$ cat src/rtl/dcache_bus_ctrl_pkg.sv
// Shared types and encodings for the snooping D-cache bus controller and its
// response queue.
package dcache_bus_ctrl_pkg;

  localparam int DCACHE_TAG_W = 55;
  localparam int DCACHE_IDX_W = 6;

  typedef enum logic [1:0] {
    NONE  = 2'd0,
    GET_S = 2'd1,
    GET_M = 2'd2,
    PUT_M = 2'd3
  } message_t;

  localparam logic [1:0] BUS_NONE  = 2'd0;
  localparam logic [1:0] BUS_LOAD  = 2'd1;
  localparam logic [1:0] BUS_STORE = 2'd2;

  typedef logic [2:0] bus_state_t;
  localparam bus_state_t ST_IDLE        = 3'd0;
  localparam bus_state_t ST_GRANT       = 3'd1;
  localparam bus_state_t ST_MEM_RD_REQ  = 3'd2;
  localparam bus_state_t ST_MEM_RD_WAIT = 3'd3;
  localparam bus_state_t ST_MEM_WR_REQ  = 3'd4;

  typedef struct packed {
    logic        id;
    logic [63:0] data;
  } rsp_entry_t;

endpackage

$ cat src/rtl/dcache_bus_ctrl_rspq.sv
// rspq_fifo: small circular response queue holding {core id, 64-bit data}
// entries in arrival order.
module rspq_fifo
  import dcache_bus_ctrl_pkg::*;
#(
  parameter int DEPTH = 4,
  localparam int PTR_W = (DEPTH > 1) ? $clog2(DEPTH) : 1,
  localparam int CNT_W = $clog2(DEPTH + 1)
) (
  input  logic             clk,
  input  logic             rst,
  input  logic             push,
  input  logic             pop,
  input  rsp_entry_t       din,
  output rsp_entry_t       dout,
  output logic [CNT_W-1:0] count,
  output logic             full,
  output logic             empty
);

  rsp_entry_t       mem_q [DEPTH];
  rsp_entry_t       mem_d [DEPTH];
  logic [PTR_W-1:0] wr_ptr_q, wr_ptr_d;
  logic [PTR_W-1:0] rd_ptr_q, rd_ptr_d;
  logic [CNT_W-1:0] count_q, count_d;
  logic             push_ok, pop_ok;

  assign full    = (count_q == CNT_W'(DEPTH));
  assign empty   = (count_q == '0);
  assign count   = count_q;
  assign dout    = mem_q[rd_ptr_q];
  assign push_ok = push & ~full;
  assign pop_ok  = pop & ~empty;

  always_comb begin
    // NOTE: every always_comb output gets a default first so no path leaves it unassigned (no latch).
    mem_d    = mem_q;
    wr_ptr_d = wr_ptr_q;
    rd_ptr_d = rd_ptr_q;
    count_d  = count_q;
    if (push_ok) begin
      mem_d[wr_ptr_q] = din;
      wr_ptr_d = (wr_ptr_q == PTR_W'(DEPTH - 1)) ? '0 : wr_ptr_q + PTR_W'(1);
    end
    if (pop_ok) begin
      rd_ptr_d = (rd_ptr_q == PTR_W'(DEPTH - 1)) ? '0 : rd_ptr_q + PTR_W'(1);
    end
    case ({push_ok, pop_ok})
      2'b10:   count_d = count_q + CNT_W'(1);
      2'b01:   count_d = count_q - CNT_W'(1);
      default: count_d = count_q;
    endcase
  end

  // NOTE: storage is deliberately left unreset; count/pointers alone define validity.
  always_ff @(posedge clk) begin
    mem_q <= mem_d;
  end

  // NOTE: sequential state uses non-blocking assignments so all flops update together.
  always_ff @(posedge clk) begin
    if (rst) begin
      wr_ptr_q <= '0;
      rd_ptr_q <= '0;
      count_q  <= '0;
    end else begin
      wr_ptr_q <= wr_ptr_d;
      rd_ptr_q <= rd_ptr_d;
      count_q  <= count_d;
    end
  end

endmodule

$ cat src/rtl/dcache_bus_ctrl.sv
// Snooping bus controller for two D-cache controllers: round-robin grant,
// same-cycle snoop data, memory load/store fallback, response queue.
module dcache_bus_ctrl
  import dcache_bus_ctrl_pkg::*;
#(
  parameter int NCPU       = 2,
  parameter int RSPQ_DEPTH = 4
) (
  input  logic                                 clk,
  input  logic                                 rst,
  input  logic [NCPU-1:0]                      Dctrl2bus_req_en_i,
  input  logic [NCPU-1:0][DCACHE_TAG_W-1:0]    Dctrl2bus_req_tag_i,
  input  logic [NCPU-1:0][DCACHE_IDX_W-1:0]    Dctrl2bus_req_idx_i,
  input  logic [NCPU-1:0][63:0]                Dctrl2bus_req_data_i,
  input  message_t [NCPU-1:0]                  Dctrl2bus_req_message_i,
  output logic                                 bus2Dctrl_req_ack_o,
  output logic                                 bus2Dctrl_req_id_o,
  output logic [DCACHE_TAG_W-1:0]              bus2Dctrl_req_tag_o,
  output logic [DCACHE_IDX_W-1:0]              bus2Dctrl_req_idx_o,
  output message_t                             bus2Dctrl_req_message_o,
  input  logic [NCPU-1:0]                      Dctrl2bus_rsp_vld_i,
  input  logic [NCPU-1:0][63:0]                Dctrl2bus_rsp_data_i,
  output logic                                 bus2Dctrl_rsp_vld_o,
  output logic                                 bus2Dctrl_rsp_id_o,
  output logic [63:0]                          bus2Dctrl_rsp_data_o,
  input  logic [NCPU-1:0]                      Dctrl2bus_rsp_ack_i,
  output logic [1:0]                           bus2mem_command_o,
  output logic [63:0]                          bus2mem_addr_o,
  output logic [63:0]                          bus2mem_data_o,
  input  logic [3:0]                           mem2bus_response_i,
  input  logic [3:0]                           mem2bus_tag_i,
  input  logic [63:0]                          mem2bus_data_i
);

  localparam int CNT_W = $clog2(RSPQ_DEPTH + 1);

  bus_state_t              state_q, state_d;
  logic                    last_grant_q, last_grant_d;
  logic                    lat_id_q, lat_id_d;
  logic [DCACHE_TAG_W-1:0] lat_tag_q, lat_tag_d;
  logic [DCACHE_IDX_W-1:0] lat_idx_q, lat_idx_d;
  logic [63:0]             lat_data_q, lat_data_d;
  message_t                lat_msg_q, lat_msg_d;
  logic [3:0]              mem_tag_q, mem_tag_d;

  logic                    win_id;
  logic                    push_req;
  rsp_entry_t              push_entry;
  rsp_entry_t              head;
  logic [CNT_W-1:0]        rspq_count;
  logic                    rspq_full, rspq_empty;
  logic                    rspq_push, rspq_pop;
  logic [63:0]             lat_addr;

  assign lat_addr = {lat_tag_q, lat_idx_q, 3'b000};

  // Both requesting: the core that did not win last time goes first.
  always_comb begin
    if (Dctrl2bus_req_en_i[0] && Dctrl2bus_req_en_i[1]) win_id = ~last_grant_q;
    else                                                 win_id = Dctrl2bus_req_en_i[1];
  end

  always_comb begin
    state_d      = state_q;
    last_grant_d = last_grant_q;
    lat_id_d     = lat_id_q;
    lat_tag_d    = lat_tag_q;
    lat_idx_d    = lat_idx_q;
    lat_data_d   = lat_data_q;
    lat_msg_d    = lat_msg_q;
    mem_tag_d    = mem_tag_q;
    push_req     = 1'b0;
    push_entry   = '0;
    case (state_q)
      ST_IDLE: begin
        if ((|Dctrl2bus_req_en_i) && (rspq_count < CNT_W'(RSPQ_DEPTH))) begin
          lat_id_d     = win_id;
          lat_tag_d    = Dctrl2bus_req_tag_i[win_id];
          lat_idx_d    = Dctrl2bus_req_idx_i[win_id];
          lat_data_d   = Dctrl2bus_req_data_i[win_id];
          lat_msg_d    = Dctrl2bus_req_message_i[win_id];
          last_grant_d = win_id;
          state_d      = ST_GRANT;
        end
      end
      ST_GRANT: begin
        case (lat_msg_q)
          GET_S: begin
            // Only the other core's snoop can supply the line.
            if (Dctrl2bus_rsp_vld_i[~lat_id_q]) begin
              push_req   = 1'b1;
              push_entry = '{id: lat_id_q, data: Dctrl2bus_rsp_data_i[~lat_id_q]};
              state_d    = ST_IDLE;
            end else begin
              state_d = ST_MEM_RD_REQ;
            end
          end
          PUT_M:   state_d = ST_MEM_WR_REQ;
          default: state_d = ST_IDLE;
        endcase
      end
      ST_MEM_RD_REQ: begin
        if (mem2bus_response_i != 4'd0) begin
          mem_tag_d = mem2bus_response_i;
          state_d   = ST_MEM_RD_WAIT;
        end
      end
      ST_MEM_RD_WAIT: begin
        if ((mem_tag_q != 4'd0) && (mem2bus_tag_i == mem_tag_q)) begin
          push_req   = 1'b1;
          push_entry = '{id: lat_id_q, data: mem2bus_data_i};
          mem_tag_d  = 4'd0;
          state_d    = ST_IDLE;
        end
      end
      ST_MEM_WR_REQ: begin
        if (mem2bus_response_i != 4'd0) state_d = ST_IDLE;
      end
      default: state_d = ST_IDLE;
    endcase
  end

  always_comb begin
    bus2Dctrl_req_ack_o     = 1'b0;
    bus2Dctrl_req_id_o      = 1'b0;
    bus2Dctrl_req_tag_o     = '0;
    bus2Dctrl_req_idx_o     = '0;
    bus2Dctrl_req_message_o = NONE;
    bus2mem_command_o       = BUS_NONE;
    bus2mem_addr_o          = '0;
    bus2mem_data_o          = '0;
    case (state_q)
      ST_GRANT: begin
        bus2Dctrl_req_ack_o     = 1'b1;
        bus2Dctrl_req_id_o      = lat_id_q;
        bus2Dctrl_req_tag_o     = lat_tag_q;
        bus2Dctrl_req_idx_o     = lat_idx_q;
        bus2Dctrl_req_message_o = lat_msg_q;
      end
      ST_MEM_RD_REQ: begin
        bus2mem_command_o = BUS_LOAD;
        bus2mem_addr_o    = lat_addr;
      end
      ST_MEM_WR_REQ: begin
        bus2mem_command_o = BUS_STORE;
        bus2mem_addr_o    = lat_addr;
        bus2mem_data_o    = lat_data_q;
      end
      default: ;
    endcase
  end

  always_ff @(posedge clk) begin
    if (rst) begin
      state_q      <= ST_IDLE;
      last_grant_q <= 1'b1;
      lat_id_q     <= 1'b0;
      lat_tag_q    <= '0;
      lat_idx_q    <= '0;
      lat_data_q   <= '0;
      lat_msg_q    <= NONE;
      mem_tag_q    <= 4'd0;
    end else begin
      state_q      <= state_d;
      last_grant_q <= last_grant_d;
      lat_id_q     <= lat_id_d;
      lat_tag_q    <= lat_tag_d;
      lat_idx_q    <= lat_idx_d;
      lat_data_q   <= lat_data_d;
      lat_msg_q    <= lat_msg_d;
      mem_tag_q    <= mem_tag_d;
    end
  end

  assign rspq_push = push_req & ~rspq_full;
  assign rspq_pop  = ~rspq_empty & Dctrl2bus_rsp_ack_i[head.id];

  rspq_fifo #(.DEPTH(RSPQ_DEPTH)) u_rspq (
    .clk   (clk),
    .rst   (rst),
    .push  (rspq_push),
    .pop   (rspq_pop),
    .din   (push_entry),
    .dout  (head),
    .count (rspq_count),
    .full  (rspq_full),
    .empty (rspq_empty)
  );

  // Head fields are masked while empty so stale storage never shows.
  assign bus2Dctrl_rsp_vld_o  = ~rspq_empty;
  assign bus2Dctrl_rsp_id_o   = head.id & ~rspq_empty;
  assign bus2Dctrl_rsp_data_o = rspq_empty ? 64'd0 : head.data;

endmodule

$ cat config.mk
export PLATFORM = ihp-sg13g2
export DESIGN_NAME = dcache_bus_ctrl
export DESIGN_NICKNAME = d
export VERILOG_FILES = /design/src/rtl/dcache_bus_ctrl_pkg.sv /design/src/rtl/dcache_bus_ctrl_rspq.sv /design/src/rtl/dcache_bus_ctrl.sv
export SDC_FILE = /design/constraint.sdc
export NUM_CORES = 1
export LEC_CHECK = 0
export BUFFER_PORTS_ARGS = -buffer_cell sg13g2_buf_2
export CORE_MARGIN = 24
export CORE_UTILIZATION = 25
export DETAILED_ROUTE_END_ITERATION = 6
export PLACE_DENSITY = 0.43
export SLEW_MARGIN = 15
export SYNTH_ARGS = -nofsm -noshare
export SYNTH_HDL_FRONTEND = slang
export SYNTH_SLANG_ARGS = --single-unit
$ cat constraint.sdc
create_clock -name clk -period 1.6 [get_ports clk]
set_input_delay 0.24 -clock clk [delete_from_list [all_inputs] [get_ports clk]]
set_output_delay 0.24 -clock clk [all_outputs]
set_load 0.05 [all_outputs]
==> impl_metrics.json, run 1 <==
{
  "multiInputGateArea_sq_um": 18100,
  "synth-seq-cells": 403,
  "grt_max_degree": 9,
  "peakVddDrop_mv": 8.27,
  "drc": 0,
  "synthMuxAreaShare": 0.235,
  "cts_tree": "built",
  "min_period_ns": 1.67,
  "synth_xor_area_frac": 0.00285,
  "holdCritPathClass": "in -> reg",
  "die_height_um": 452,
  "worstMarginPinSlew_ns": 0.318,
  "p_int_mw": 22.2,
  "yosysUniqueCellTypes": 33,
  "cts_buffer_depth": 3,
  "yosys.area_share.simple": 0.169,
  "root_buffer": "buf_16",
  "antenna_found_initial": 1,
  "status": "finished, violations left",
  "via_count": 18100,
  "crit_arrival_ns": 1.85,
  "seq_area_frac_synth": 0.485,
  "critPathLaunchType": "flip-flop",
  "rsz0062_at_grt": "true",
  "numCtsBuffers": 60,
  "power.leakage_nw": 6860,
  "path_max_fanout": 7,
  "hpwl_um": 99900,
  "start_util": 0.252,
  "avgSynthCellArea_sq_um": 19.3,
  "swShare": 0.188,
  "fin_worst_skew_ns": 0.0165,
  "fin_area_sq_um": 59300,
  "drt-initial-drc-count": 598,
  "hold_viol_final": 0,
  "core_area_sq_um": 162000,
  "grt_pass1_wl_um": 165000,
  "drv_fanout": 1,
  "seqCellArea_sq_um": 19800,
  "seqPwrFrac": 0.531,
  "syn-cell-area_sq_um": 40700,
  "worstPathRequired_ns": 1.78,
  "layout.nets": 3899,
  "clock-sinks": 403,
  "detail_route.wl_per_cell_um": 34.9,
  "cts_max_level": 3,
  "first_global_vias": 19900,
  "final_max_slew_viol_count": 0,
  "areaGrowthSynthToFinish_pct": 45.7,
  "place_congestion": 0.626,
  "power.density_nw_per_um2": 461,
  "portBuffers": 719,
  "p_clk_frac": 0.334,
  "synth_cells": 2108,
  "overflow": 0,
  "drt_wl_total_um": 120000,
  "tap_cells": 0,
  "vias_per_cell": 5.25,
  "holdBufCountCts": 0,
  "finalCritPeriodShare": 1.05,
  "grt_use_total": 0.0734,
  "combPwrFrac": 0.135,
  "dieArea_sq_um": 204000,
  "clkLatencyLatePin_ns": 0.30,
  "fillCellCount": 10200,
  "dieWidth_um": 452,
  "slew-limit-headroom": 0.873,
  "synth_compound_area_frac": 0.0356,
  "dp_slack_ns": -0.381,
  "setup_viol": 275,
  "yosysWarnings": 1,
  "first_pass_iters": 6,
  "drive_gt1_frac": 0.313,
  "post_dp_cell_area_sq_um": 51300,
  "num_rows": 106,
  "switching_power_mw": 5.15,
  "violations": "fanout limit, setup timing",
  "path_class": "reg -> reg",
  "postRouteAntennaNets": 0,
  "finalWorstSetupSlack_ns": -0.0735,
  "total_power_mw": 27.3,
  "synth_comb_area_leader": "multiplexers",
  "clk_pin_slew_ns": 0.03,
  "maxCapViolations": 0,
  "max_clock_freq_ghz": 0.598,
  "crit_path_end_kind": "flip-flop",
  "io_pins": 723
}
==> registers in the layout, indices dropped and copies added (netlist names) <==
signal / count
last_grant_q: 1
lat_data_q: 64
lat_id_q: 1
lat_idx_q: 6
lat_msg_q: 2
lat_tag_q: 55
mem_tag_q: 4
state_q: 3
u_rspq.count: 3
u_rspq.mem_q: 260
u_rspq.rd_ptr_q: 2
u_rspq.wr_ptr_q: 2
==> final timing paths <==
path | start | end | slack, ns | cells past startpoint
max | mem_tag_q[2]$_SDFFE_PP0P_ | u_rspq.mem_q[64]$_DFFE_PP_ | -0.07 | 10
min | mem2bus_response_i[2] | mem_tag_q[2]$_SDFFE_PP0P_ | 0.14 | 3
max reg2reg | mem_tag_q[2]$_SDFFE_PP0P_ | u_rspq.mem_q[64]$_DFFE_PP_ | -0.07 | 10
min reg2reg | lat_data_q[52]$_SDFFE_PP0P_ | lat_data_q[52]$_SDFFE_PP0P_ | 0.31 | 2
==> power groups by stage <==
stage	sequential, mW	combinational (mW)	clock (mW)
2_1_floorplan	14.5	1.99	0
3_3_place_gp	14.6	3.19	0
3_5_place_dp	14.6	3.19	0
4_1_cts	14.5	3.42	9.30
5_1_grt	14.6	4.01	9.68
6_report	14.5	3.70	9.13
==> layout make-up <==
class | count | share of cell area
Clock buffer | 66 | 0.0505
Multi-Input combinational cell | 1441 | 0.306
Sequential cell | 403 | 0.333
Tie cell | 406 | 0.0497
Antenna cell | 1 | 0.0000918
Timing Repair Buffer | 1112 | 0.259
Inverter | 13 | 0.00132
==> cell usage in the layout (no fill, tap or decap), types with 5 or more instances in the layout <==
| master | synthesis | routed |
|---|---|---|
| nand2_1 | 73 | 73 |
| nor2b_2 | 0 | 21 |
| dfrbpq_1 | 403 | 393 |
| a22oi_1 | 5 | 5 |
| dfrbpq_2 | 0 | 10 |
| a21oi_1 | 76 | 74 |
| mux2_1 | 391 | 391 |
| mux4_1 | 65 | 65 |
| and2_2 | 0 | 6 |
| and2_1 | 257 | 251 |
| nor2_1 | 267 | 266 |
| tiehi | 1 | 403 |
| buf_1 | 185 | 150 |
| xor2_1 | 5 | 5 |
| o21ai_1 | 69 | 69 |
| nor2b_1 | 68 | 47 |
| nor3_1 | 132 | 130 |
| buf_4 | 14 | 73 |
| buf_8 | 2 | 201 |
| buf_16 | 23 | 128 |
| inv_1 | 12 | 11 |
| nand3_1 | 8 | 8 |
| buf_2 | 25 | 626 |
==> what timing repair did <==
action / 4_1_cts / 5_1_grt
pin swaps: 18 / 16
setup endpoints to repair: 514 / 468
gates resized for setup: 333 / 231
setup buffers: 20 / 28
gates cloned: 0 / 0
==> worst max-delay path: stages, from the launching register on <==
cell and delay [ns]:
dfrbpq_2 0.19, xor2_1 0.11, nor4_2 0.19, nand3_1 0.19, buf_4 0.12, a22oi_1 0.17
nand3_1 0.16, buf_8 0.13, buf_16 0.09, buf_2 0.08, mux2_1 0.13
==> per-layer routing <==
layer   wire length (um)  global-route usage  vias up
Metal5                30                   0        -
Metal4               630                   0        7
Metal3             53600               0.121      115
Metal2             65700               0.177     8168
Metal1                 -                   -     9766
==> synth_stat cells <==
library cell / n / area [sq um]
buf_1: 185 / 1340
nor4_1: 2 / 21.8
a221oi_1: 3 / 43.5
inv_2: 1 / 7.26
and3_1: 4 / 50.8
o21ai_1: 69 / 626
nor2_1: 267 / 1940
nand2b_1: 2 / 18.1
mux4_1: 65 / 2480
nand3b_1: 3 / 38.1
a21o_1: 3 / 38.1
inv_1: 12 / 65.3
xor2_1: 5 / 72.6
buf_4: 14 / 203
buf_8: 2 / 47.2
tiehi: 1 / 7.26
buf_16: 23 / 1040
or3_1: 1 / 12.7
nand2_1: 73 / 530
nand2b_2: 1 / 14.5
tielo: 1 / 7.26
dfrbpq_1: 403 / 19700
nor3_1: 132 / 1200
nor2b_1: 68 / 617
buf_2: 25 / 227
or2_1: 2 / 18.1
nor4_2: 1 / 21.8
a22oi_1: 5 / 54.2
nand3_1: 8 / 72.6
mux2_1: 391 / 7090
xnor2_1: 3 / 43.5
and2_1: 257 / 2330
a21oi_1: 76 / 689
==> kinds of logic (layout without fill, tap and decap cells) <==
| group | after synthesis | after routing |
|---|---|---|
| AND/OR/NAND/NOR | 821 | 821 |
| multiplexers | 456 | 456 |
| flip-flops | 403 | 403 |
| buffers and inverters | 262 | 1191 |
| AO/OA/AOI/OAI | 156 | 156 |
| XOR/XNOR | 8 | 8 |
| other | 2 | 407 |
==> through the flow <==
step | setup TNS [ns] | std cells | util | hold WS (ns)
3_5_place_dp | -80.69 | 3334 | 0.317 | 0.304
2_1_floorplan | -1.96 | 2512 | - | 0.289
4_1_cts | -26.15 | 3418 | 0.352 | 0.0589
3_3_place_gp | -80.65 | 3334 | 0.317 | 0.302
6_report | -12.36 | 3442 | 0.367 | 0.136
5_1_grt | -63.66 | 3441 | 0.367 | 0.0638
No activity file was read; power rests on OpenSTA's default activity.
==> run 2: changes to the inputs <==
- CORE_UTILIZATION: 25 -> 50
- PLACE_DENSITY: 0.43 -> 0.77
==> run 2 against run 1 <==
Compared with the run above:
- the flow finishes with violations (setup timing)
- via count increased by 5.0%
- critical path depth down 2
- register-to-register slack improved by 0.03 ns
- combinational power decreased by 11%
- clock-buffer cell count unchanged
- clock skew is 0.0083 ns lower
- sequential share of layout area up 1.6 points
- worst setup slack improved by 0.027 ns
- maximum frequency increased by 1.6%
- utilization grew 34 points
- critical endpoint is now u_rspq.mem_q[224]$_DFFE_PP_
==> impl_metrics.json, run 2 (synthesis gave the netlist of run 1 again) <==
{
  "rsz0062_at_grt": "true",
  "detail_route.wl_per_cell_um": 33.1,
  "grt_max_degree": 9,
  "post_dp_cell_area_sq_um": 50700,
  "areaGrowthSynthToFinish_pct": 39.0,
  "top_register": "u_rspq.mem_q",
  "min_period_ns": 1.65,
  "worst_r2r_path_depth": 8,
  "grt_pass1_wl_um": 160000,
  "drt-initial-drc-count": 1076,
  "slew-limit-headroom": 0.849,
  "min-delay-start": "mem2bus_response_i[1]",
  "power.density_nw_per_um2": 474,
  "vias_per_cell": 5.60,
  "hpwl_um": 91400,
  "peakVddDrop_mv": 7.36,
  "worstReg2RegEnd": "u_rspq.mem_q[224]$_DFFE_PP_",
  "fin_worst_skew_ns": 0.00823,
  "numCtsBuffers": 60,
  "fillCellCount": 3341,
  "path_class": "reg -> reg",
  "drt_wl_total_um": 112000,
  "clkLatencyLatePin_ns": 0.28,
  "postRouteAntennaNets": 0,
  "crit_path_end_kind": "flip-flop",
  "layout_commonest_cell": "buf_2",
  "via_count": 19000,
  "num_rows": 74,
  "cts_buffer_depth": 3,
  "tap_cells": 0,
  "hold_end": "mem_tag_q[1]$_SDFFE_PP0P_",
  "root_buffer": "buf_16",
  "path_max_fanout": 8,
  "post-route-util": 0.710,
  "status": "finished, violations left",
  "finalCritPeriodShare": 1.03,
  "largest_reg_flops": 260,
  "place_congestion": 0.666,
  "mostFrequentLayoutCells": "buf_2 (667), tiehi (403), dfrbpq_1 (398), mux2_1 (391), nor2_1 (267)",
  "portBuffers": 719,
  "first_pass_iters": 4,
  "layout.nets": 3843,
  "startpoint": "lat_id_q$_SDFFE_PP0P_",
  "overflow": 0,
  "start_util": 0.510,
  "drive_gt1_frac": 0.298,
  "grt_use_total": 0.126,
  "power.leakage_nw": 1970,
  "r2r-start": "lat_id_q$_SDFFE_PP0P_",
  "core_area_sq_um": 79800,
  "cts_max_level": 3,
  "hold-path-cell-count": 3,
  "final_max_slew_viol_count": 0,
  "worstMarginPinSlew_ns": 0.378,
  "fin_area_sq_um": 56600,
  "dieArea_sq_um": 111000,
  "holdWs_ns": 0.152,
  "hold_viol_final": 0,
  "max_clock_freq_ghz": 0.607,
  "clk_pin_slew_ns": 0.03,
  "maxCapViolations": 0,
  "drc": 0,
  "num_antenna_cells": 0,
  "drv_fanout": 0,
  "holdCritPathClass": "in -> reg",
  "antenna_found_initial": 0,
  "worstPathRequired_ns": 1.75,
  "holdBufCountCts": 0,
  "setup_viol": 86,
  "violations": "setup timing",
  "finalWorstSetupSlack_ns": -0.0466,
  "io_pins": 723,
  "cts_tree": "built",
  "reg.largest.list": "u_rspq.mem_q (260), lat_data_q (64), lat_tag_q (55)",
  "dieWidth_um": 333,
  "first_global_vias": 20100,
  "total_power_mw": 26.8,
  "critPathLaunchType": "flip-flop",
  "clock-sinks": 403,
  "die_height_um": 333,
  "r2r_slack_ns": -0.05,
  "crit_arrival_ns": 1.80
}
-- run 2: cell types whose count changed in the layout (fill, tap and decap cells not counted), moves of 6 or more --
cell,change
buf_2,+41
nor2b_1,+12
buf_8,-101
buf_4,+34
buf_16,-24
buf_1,-6
nor2b_2,-12
-- run 2: worst max path at each step --
stage | cells past startpoint | end
2_1_floorplan | 5 | bus2Dctrl_rsp_data_o[25]
3_3_place_gp | 11 | u_rspq.mem_q[79]$_DFFE_PP_
3_5_place_dp | 11 | u_rspq.mem_q[84]$_DFFE_PP_
4_1_cts | 11 | u_rspq.mem_q[230]$_DFFE_PP_
5_1_grt | 11 | u_rspq.mem_q[112]$_DFFE_PP_
6_report | 8 | u_rspq.mem_q[224]$_DFFE_PP_
-- run 2: final cells by class --
| type | instances | area [sq um] | area share |
|---|---|---|---|
| Clock buffer | 66 | 2990 | 0.0529 |
| Inverter | 13 | 72.6 | 0.00128 |
| Multi-Input combinational cell | 1441 | 18100 | 0.320 |
| Sequential cell | 403 | 19800 | 0.349 |
| Tie cell | 406 | 2950 | 0.0521 |
| Timing Repair Buffer | 1056 | 12700 | 0.225 |
-- run 2: metal layers --
metal | routed length (um) | global-route usage | vias to the layer above
Metal5 | 115 | 0 | -
Metal4 | 2640 | 0.00388 | 6
Metal3 | 50300 | 0.207 | 385
Metal2 | 59100 | 0.302 | 8899
Metal1 | - | - | 9671
-- run 2: report_power, final --
part	internal, mW	switching [mW]
Clock	5.99	3.01
Sequential	14.3	0.248
Combinational	1.57	1.73
-- run 2: through the flow --
stage | setup slack, ns | setup TNS, ns | std cells
finish | -0.0466 | -0.977 | 3385
global route | -0.189 | -33.43 | 3385
CTS | -0.0643 | -6.20 | 3381
detailed placement | -0.239 | -44.75 | 3296
global placement | -0.182 | -32.93 | 3296
floorplan | -0.0654 | -1.96 | 2512
-- run 2: critical path, cell delays in order, from the launching register on --
cell      delay (ns)
dfrbpq_1        0.18
buf_2           0.15
buf_1           0.20
buf_1           0.20
buf_1           0.18
and2_1          0.11
a21oi_1         0.03
o21ai_1         0.27
mux2_1          0.19
-- run 2: timing repair --
item,4_1_cts,5_1_grt
gates cloned,0,0
resized for setup,241,117
setup endpoints to repair,463,449
pin swaps,7,4
setup buffers,19,4
